File: src/rtl/alu_mul_seq.sv
// -----------------------------------------------------------------------------
// alu_mul_seq
//   Multi-cycle shift-and-add multiplier producing the low 32 bits of a 32x32
//   product. It owns no adder or shifter of its own: every arithmetic step is
//   issued to the shared single-cycle execute-stage ALU, one operation per
//   cycle (ADD to accumulate, SLL to shift the multiplicand).
//
// Ports
//   i_clk            clock, all state updates on the rising edge
//   i_reset          synchronous active-high reset
//   i_start          start request, only honoured while idle
//   i_op_a           multiplicand, captured on an accepted start
//   i_op_b           multiplier, captured on an accepted start
//   i_alu_data       combinational result returned by the shared ALU
//   o_alu_op_a       ALU operand A
//   o_alu_op_b       ALU operand B
//   o_alu_op         ALU opcode
//   o_alu_br_unsign  tied low
//   o_busy           high whenever the sequencer is not idle
//   o_done           one-cycle completion pulse
//   o_result         product[31:0], held from o_done until the next start
// -----------------------------------------------------------------------------
module alu_mul_seq #(
    parameter logic [3:0] OP_ADD     = 4'd0,
    parameter logic [3:0] OP_SLL     = 4'd2,
    parameter int         EARLY_TERM = 1
) (
    input  logic        i_clk,
    input  logic        i_reset,
    input  logic        i_start,
    input  logic [31:0] i_op_a,
    input  logic [31:0] i_op_b,
    input  logic [31:0] i_alu_data,
    output logic [31:0] o_alu_op_a,
    output logic [31:0] o_alu_op_b,
    output logic [3:0]  o_alu_op,
    output logic        o_alu_br_unsign,
    output logic        o_busy,
    output logic        o_done,
    output logic [31:0] o_result
);

    typedef enum logic [1:0] {
        ST_IDLE  = 2'd0,
        ST_ADD   = 2'd1,
        ST_SHIFT = 2'd2,
        ST_DONE  = 2'd3
    } state_t;

    localparam logic early_term = (EARLY_TERM != 0);

    state_t      state;
    state_t      state_next;
    logic [31:0] acc;
    logic [31:0] mcand;
    logic [31:0] mplier;
    logic [5:0]  cnt;
    logic [31:0] mplier_shr;

    // Multiplier as it will look after the current SHIFT step; the next-state
    // decision looks ahead at it so no idle cycle is spent re-examining bit 0.
    assign mplier_shr = {1'b0, mplier[31:1]};

    // State register
    always_ff @(posedge i_clk) begin
        if (i_reset) begin
            state <= ST_IDLE;
        end else begin
            state <= state_next;
        end
    end

    // Next-state logic
    always_comb begin
        state_next = state;
        case (state)
            ST_IDLE: begin
                if (i_start) begin
                    if (early_term && (i_op_b == 32'd0)) begin
                        state_next = ST_DONE;
                    end else if (i_op_b[0]) begin
                        state_next = ST_ADD;
                    end else begin
                        state_next = ST_SHIFT;
                    end
                end
            end
            ST_ADD: begin
                state_next = ST_SHIFT;
            end
            ST_SHIFT: begin
                if ((cnt == 6'd31) || (early_term && (mplier_shr == 32'd0))) begin
                    state_next = ST_DONE;
                end else if (mplier_shr[0]) begin
                    state_next = ST_ADD;
                end else begin
                    state_next = ST_SHIFT;
                end
            end
            ST_DONE: begin
                state_next = ST_IDLE;
            end
            default: begin
                state_next = ST_IDLE;
            end
        endcase
    end

    // Datapath registers. The result is captured on the edge that enters DONE
    // so it is already valid while o_done is high. DONE is only entered from
    // IDLE (zero multiplier, product 0) or from SHIFT (acc is final there,
    // since SHIFT never touches acc).
    always_ff @(posedge i_clk) begin
        if (i_reset) begin
            acc      <= 32'd0;
            mcand    <= 32'd0;
            mplier   <= 32'd0;
            cnt      <= 6'd0;
            o_result <= 32'd0;
        end else begin
            case (state)
                ST_IDLE: begin
                    if (i_start) begin
                        acc    <= 32'd0;
                        mcand  <= i_op_a;
                        mplier <= i_op_b;
                        cnt    <= 6'd0;
                        if (state_next == ST_DONE) begin
                            o_result <= 32'd0;
                        end
                    end
                end
                ST_ADD: begin
                    acc <= i_alu_data;
                end
                ST_SHIFT: begin
                    mcand  <= i_alu_data;
                    mplier <= mplier_shr;
                    cnt    <= cnt + 6'd1;
                    if (state_next == ST_DONE) begin
                        o_result <= acc;
                    end
                end
                default: begin
                end
            endcase
        end
    end

    // Output decode
    always_comb begin
        o_alu_op        = OP_ADD;
        o_alu_op_a      = 32'd0;
        o_alu_op_b      = 32'd0;
        o_alu_br_unsign = 1'b0;
        o_busy          = (state != ST_IDLE);
        o_done          = (state == ST_DONE);
        case (state)
            ST_ADD: begin
                o_alu_op   = OP_ADD;
                o_alu_op_a = acc;
                o_alu_op_b = mcand;
            end
            ST_SHIFT: begin
                o_alu_op   = OP_SLL;
                o_alu_op_a = mcand;
                o_alu_op_b = 32'd1;
            end
            default: begin
            end
        endcase
    end

endmodule
File: config.mk
export PLATFORM = asap7
export DESIGN_NAME = alu_mul_seq
export DESIGN_NICKNAME = d
export VERILOG_FILES = /design/src/rtl/alu_mul_seq.sv
export SDC_FILE = /design/constraint.sdc
export NUM_CORES = 1
export LEC_CHECK = 0
export BUFFER_PORTS_ARGS = -buffer_cell BUFx2_ASAP7_75t_R
export CAP_MARGIN = 15
export CORE_ASPECT_RATIO = 0.9
export CORE_MARGIN = 1
export CORE_UTILIZATION = 45
export CORNER = BC
export CTS_BUF_LIST = BUFx8_ASAP7_75t_R BUFx16f_ASAP7_75t_R
export CTS_CLUSTER_SIZE = 16
export DETAILED_ROUTE_END_ITERATION = 8
export PLACE_DENSITY = 0.75
export SLEW_MARGIN = 20
export SYNTH_ARGS = -nofsm -noshare
export SYNTH_HDL_FRONTEND = slang
export SYNTH_SLANG_ARGS = --single-unit
export TNS_END_PERCENT = 50
File: constraint.sdc
# times in ps, capacitances in fF
create_clock -name i_clk -period 285 [get_ports i_clk]
set_input_delay 57 -clock i_clk [delete_from_list [all_inputs] [get_ports i_clk]]
set_output_delay 57 -clock i_clk [all_outputs]
set_load 1 [all_outputs]
==> results of run 1 <==
## worst paths after layout
kind | to | slack (ps) | cells past startpoint
worst max-delay path | o_alu_op_a[7] | 9 | 5
worst max register to register | o_result[30] | 38 | 7
worst min register to register | mplier[2] | 42 | 1
worst min-delay path | mplier[31] | 26 | 3
## cells in the mapped netlist
library cell | count | area, µm²
AOI21x1 | 3 | 0.3499
BUFx6f | 3 | 0.4374
TIELOx1 | 1 | 0.04374
AND5x1 | 3 | 0.3499
BUFx2 | 82 | 5.978
BUFx3 | 3 | 0.2624
AND2x2 | 36 | 3.149
AO22x1 | 1 | 0.1312
OR4x1 | 8 | 0.8165
OAI21x1 | 6 | 0.6998
OA21x2 | 5 | 0.5103
AO21x1 | 37 | 3.237
OAI22x1 | 32 | 4.666
OA211x2 | 95 | 11.08
AOI211x1 | 30 | 5.249
OR5x1 | 3 | 0.3499
AND4x1 | 6 | 0.6124
DFFHQNx1 | 135 | 39.37
AO22x2 | 1 | 0.1458
NOR2x1 | 66 | 5.774
AND3x1 | 66 | 5.774
NAND2x1 | 68 | 5.949
OR3x1 | 5 | 0.4374
AO21x2 | 30 | 3.062
INVx1 | 76 | 3.324
AO32x1 | 32 | 3.732
## cells by family (layout without fill, tap and decap cells)
kind of cell	after synthesis	after routing	synth area share [%]
AOI/OAI and AO/OA	272	272	31.15
buffers and inverters	164	333	9.482
DFF	135	135	37.32
other	1	4	0.04147
and+or+nand+nor	261	261	22.00
## layer usage
metal,vias up,global-route usage (%)
M3,667,17.70
M2,4458,25.06
M4,160,4.332
M5,0,3.569
M6,0,0
M7,-,0
M1,3271,-
## state kept, by name, indices dropped and copies added, names as in the netlist
name	flops
state	2
mplier	31
acc	32
o_result	32
mcand	32
cnt	6
## cell type report
type / count / area share (%)
Clock buffer: 24 / 5.564
Clock inverter: 8 / 0.4675
Inverter: 76 / 2.622
Multi-Input combinational cell: 533 / 43.94
Sequential cell: 135 / 30.81
Tap cell: 106 / 2.417
Tie cell: 4 / 0.1368
Timing Repair Buffer: 225 / 14.05
## worst max-delay path, cell delays in order, from the launching register on
cell	delay, ps
DFFHQNx2	48
BUFx3	19
NAND2x2	11
BUFx6f	26
OAI22x1	19
BUFx3	18
## where the power goes
group	switching, mW	total (mW)	internal [mW]	leakage, nW
Sequential	0.0524	0.839	0.787	22.0
Clock	0.353	1.07	0.722	7.54
Combinational	0.212	0.388	0.176	50.8
## metrics by stage
| step | hold slack (ps) | utilization, % | setup slack (ps) |
|---|---|---|---|
| final | 25.64 | 55.53 | 9.095 |
| after global routing | 23.97 | 55.53 | 3.756 |
| after CTS | 23.62 | 55.26 | 3.514 |
| after detailed placement | 42.10 | 51.89 | 32.74 |
| after global placement | 41.84 | 51.89 | 33.88 |
| after floorplan | 40.00 | - | 51.87 |
## repair_timing
action / 4_1_cts / 5_1_grt
endpoints found under the setup margin: 1 / 61
gates resized for setup: 1 / 4
cloned: 0 / 1
pin swaps: 0 / 1
setup buffers: 0 / 3
==> flow_summary.toml, run 1 <==
[detailed_routing]
routedWlPerCell_um = 2.335
top_layer_used = "M5"
dr.first_iter.drc_count = 277
drt-pass1-iter-count = 4
ant_nets = 0
routed_wirelength_mm = 2.594
route.detailed.drc = 0
vias_per_cell = 7.701
num_vias = 8556
dr_wl_m3_mm = 1.115
route.layer.m2.wl_um = 994
wl_m4_um = 331

[sta]
min_period_ps = 275.9
rsz0062_at_grt = "false"
fin_setup_tns_ps = 0
fmax_ghz = 3.624
fin_skew_ps = 6.942
hold_viol = 0
worstMarginPinSlew_ps = 167.5
slew_violations = 0
slew_headroom_pct = 47.66
post-route-period-util_pct = 96.81
setup_violations = 0

[clocking]
max-clock-path-buffers = 2
cts_tree = "done"
htree_levels = 4
cts.clk_slew.worst_paths_ps = 10
clk_latency_ps = 60
cts_hold_buffers = 0
tritoncts.num_buffers = 17
clock_sinks = 135
ctsRootBufferMaster = "BUFx8"

[synthesis]
syn_inst = 833
seq_area_frac_synth_pct = 37.32
ys_types = 26
yosysWarnings = 1
syn_avg_cell_area_um2 = 0.1266
syn_area_um2 = 105.5
ys_seq_elements = 135

[critical_path]
cp.required_ps = 228
end_kind = "output port"
startpoint_type = "flip-flop"
path_class = "flip-flop to output port"
worst-path-max-fanout = 40
arrival_ps = 219
r2r-start = "cnt[0]"
crit_path_start = "state[0]"

[grt]
grt_max_degree = 67
grt_pass1_wl_mm = 3.934
overflow = 0
grt_pass1_vias = 7802
grt_use_total_pct = 10.25

[pwr]
peakVddDrop_uv = 8198
total_power_mw = 2.302
p_leak_nw = 80.33
p_per_area_nw_per_um2 = 18000

[placed_design]
port_buffers = 197
gp_congestion = 0.5750
hpwlAfterDp_mm = 1.835
postPlaceCellArea_um2 = 119.5
dp_cells = 1075

[hold_path]
min_from = "i_op_b[31]"
hold_class = "primary input to flip-flop"

[outcome]
status = "finished, final reports clean"

[floorplan]
die-height_um = 16.52
core_area_um2 = 230.3
num_rows = 53
die_area_um2 = 299.7
die_w_um = 18.14
start_util_pct = 45.81
io_pins = 202

[cells_and_area]
drive_gt1_share_pct = 42.59
mostFrequentLayoutCells = "BUFx2 (196), DFFHQNx1 (133), OA211x2 (95), INVx1 (76)"
multi_input_area_um2 = 56.19
n_fill_cell = 1184
nNetsFinal = 1091
antenna_cells = 0
design_area_um2 = 127.9
stdcell_count = 1111
final_common_cell = "BUFx2"
area_growth_pct = 21.23
seqCellArea_um2 = 39.40

[run]
cap_viol_max_count = 0
Note: power is estimated with default switching activity, not from simulation.
==> inputs of run 2 (changes only) <==
- CELL_PAD_IN_SITES_DETAIL_PLACEMENT: unset -> 1
- CELL_PAD_IN_SITES_GLOBAL_PLACEMENT: unset -> 1
- CORE_UTILIZATION: 45 -> 42
- PLACE_DENSITY: 0.75 -> 0.87
==> flow_summary.toml, run 2 (synthesis results as in run 1) <==
[sta]
min_period_ps = 300.9
hold_viol = 0
rsz0062_at_grt = "false"
slew_violations = 0
fin_skew_ps = 6.216
slew_headroom_pct = 53.15
fin_ws_ps = -15.89
post-route-period-util_pct = 105.6
fmax_ghz = 3.323
worstMarginPinSlew_ps = 149.9
setup_violations = 12

[critical_path]
r2r-end = "o_result[15]"
crit_end = "o_alu_op_a[25]"
ff2ff_path_depth = 7
crit_path_start = "state[0]"
end_kind = "output port"
r2r_setup_slack_ps = 40
r2r-start = "cnt[0]"
arrival_ps = 244
path_class = "flip-flop to output port"
startpoint_type = "flip-flop"
worst-path-max-fanout = 70
crit_chain = "NAND2x2, BUFx12f, OAI22x1, BUFx2"
cp.required_ps = 228
cpPeakStageDelay_ps = 50
critPathSlowestCell = "DFFHQNx1"

[cells_and_area]
mostFrequentLayoutCells = "BUFx2 (197), DFFHQNx1 (135), OA211x2 (95), INVx1 (73)"
area_growth_pct = 20.01
top_regs = "acc x32, mcand x32, o_result x32"
nNetsFinal = 1085
fin_util_pct = 51.26
antenna_cells = 0
design_area_um2 = 126.6
drive_gt1_share_pct = 42.28
final_common_cell = "BUFx2"

[detailed_routing]
drt-pass1-iter-count = 6
routed_wirelength_mm = 2.781
vias_per_cell = 7.722
route.detailed.drc = 0
num_vias = 8556
dr.first_iter.drc_count = 256
ant_nets = 0
routedWlPerCell_um = 2.510

[run]
cap_viol_max_count = 0

[placed_design]
postPlaceCellArea_um2 = 119.0
hpwlAfterDp_mm = 1.980
gp_congestion = 0.5759
port_buffers = 197

[clocking]
clk_latency_ps = 61
cts_tree = "done"
max-clock-path-buffers = 2
tritoncts.num_buffers = 17
ctsRootBufferMaster = "BUFx8"
clock_sinks = 135
cts.clk_slew.worst_paths_ps = 11
htree_levels = 4

[outcome]
status = "complete, but fails checks"
violations = "setup timing"

[floorplan]
num_rows = 55
io_pins = 202
die-height_um = 17.04
core_area_um2 = 247.0
die_area_um2 = 318.6
start_util_pct = 42.71
die_w_um = 18.71

[pwr]
p_per_area_nw_per_um2 = 17790
peakVddDrop_uv = 9041
p_leak_nw = 78.39

[grt]
grt_use_total_pct = 10.47
overflow = 0
grt_max_degree = 73
grt_pass1_wl_mm = 4.241
grt_pass1_vias = 8020

[hold_path]
holdPathStages = 3
hold_class = "primary input to flip-flop"
run 2: cell types whose count changed in the layout (fill, tap and decap cells not counted), moves of 2 or more:
cell / delta
BUFx6f: -3
DFFHQNx1: +2
INVx1: -3
INVx2: +2
INVx3: +3
BUFx3: -5
BUFx16f: -2
DFFHQNx2: -2
run 2: cell type report:
cell class | count | area (µm²)
fill | 1682 | 120.4
clock buffer | 22 | 6.619
multi-input combinational | 533 | 56.19
sequential | 135 | 39.37
tap | 110 | 3.208
clock inverter | 9 | 0.6853
timing repair buffer | 219 | 16.99
tie | 4 | 0.1750
inverter | 76 | 3.368
run 2: what timing repair did:
action,in CTS,in global routing
endpoints found under the setup margin,36,35
hold buffers,0,0
pin swaps,0,1
resized for setup,2,8
setup buffers,0,0
run 2: per-layer routing:
metal,up-vias,GRT usage [%],routed length [µm]
M1,3258,-,-
M5,2,2.937,123
M7,-,0,0
M2,4553,25.39,1103
M4,141,4.139,318
M6,0,0,0
M3,602,19.08,1235
run 2: how the worst min path moves through the flow:
stage | startpoint | to
final | i_op_b[31] | mplier[31]
after global routing | i_op_b[31] | mplier[31]
after CTS | i_op_b[31] | mplier[31]
after detailed placement | mplier[3] | mplier[3]
after global placement | mplier[14] | mplier[14]
after floorplan | mplier[15] | mplier[15]
run 2: through the flow:
step                setup TNS, ps  cells  worst slack (ps)  hold WS [ps]  power (mW)
floorplan                       0    836             51.87         40.00       1.160
CTS                             0   1108             1.057         23.12       2.254
finish                     -126.8   1108            -15.89         25.06       2.253
global placement                0   1077             33.65         41.51       1.235
detailed placement              0   1077             29.92         41.95       1.238
global route                    0   1108             1.200         23.11       2.298
run 2: where the power goes:
group          internal (mW)  switching, mW
combinational          0.172          0.213
clock                  0.675          0.352
sequential             0.787         0.0530
total                   1.63          0.619
run 2: worst max-delay path: cells and delay by family (launching register included):
| kind | cells | cell delay [ps] |
|---|---|---|
| AO/OA/AOI/OAI | 1 | 21 |
| flip-flops | 1 | 50 |
| buffers and inverters | 2 | 46 |
| AND/OR/NAND/NOR | 1 | 21 |
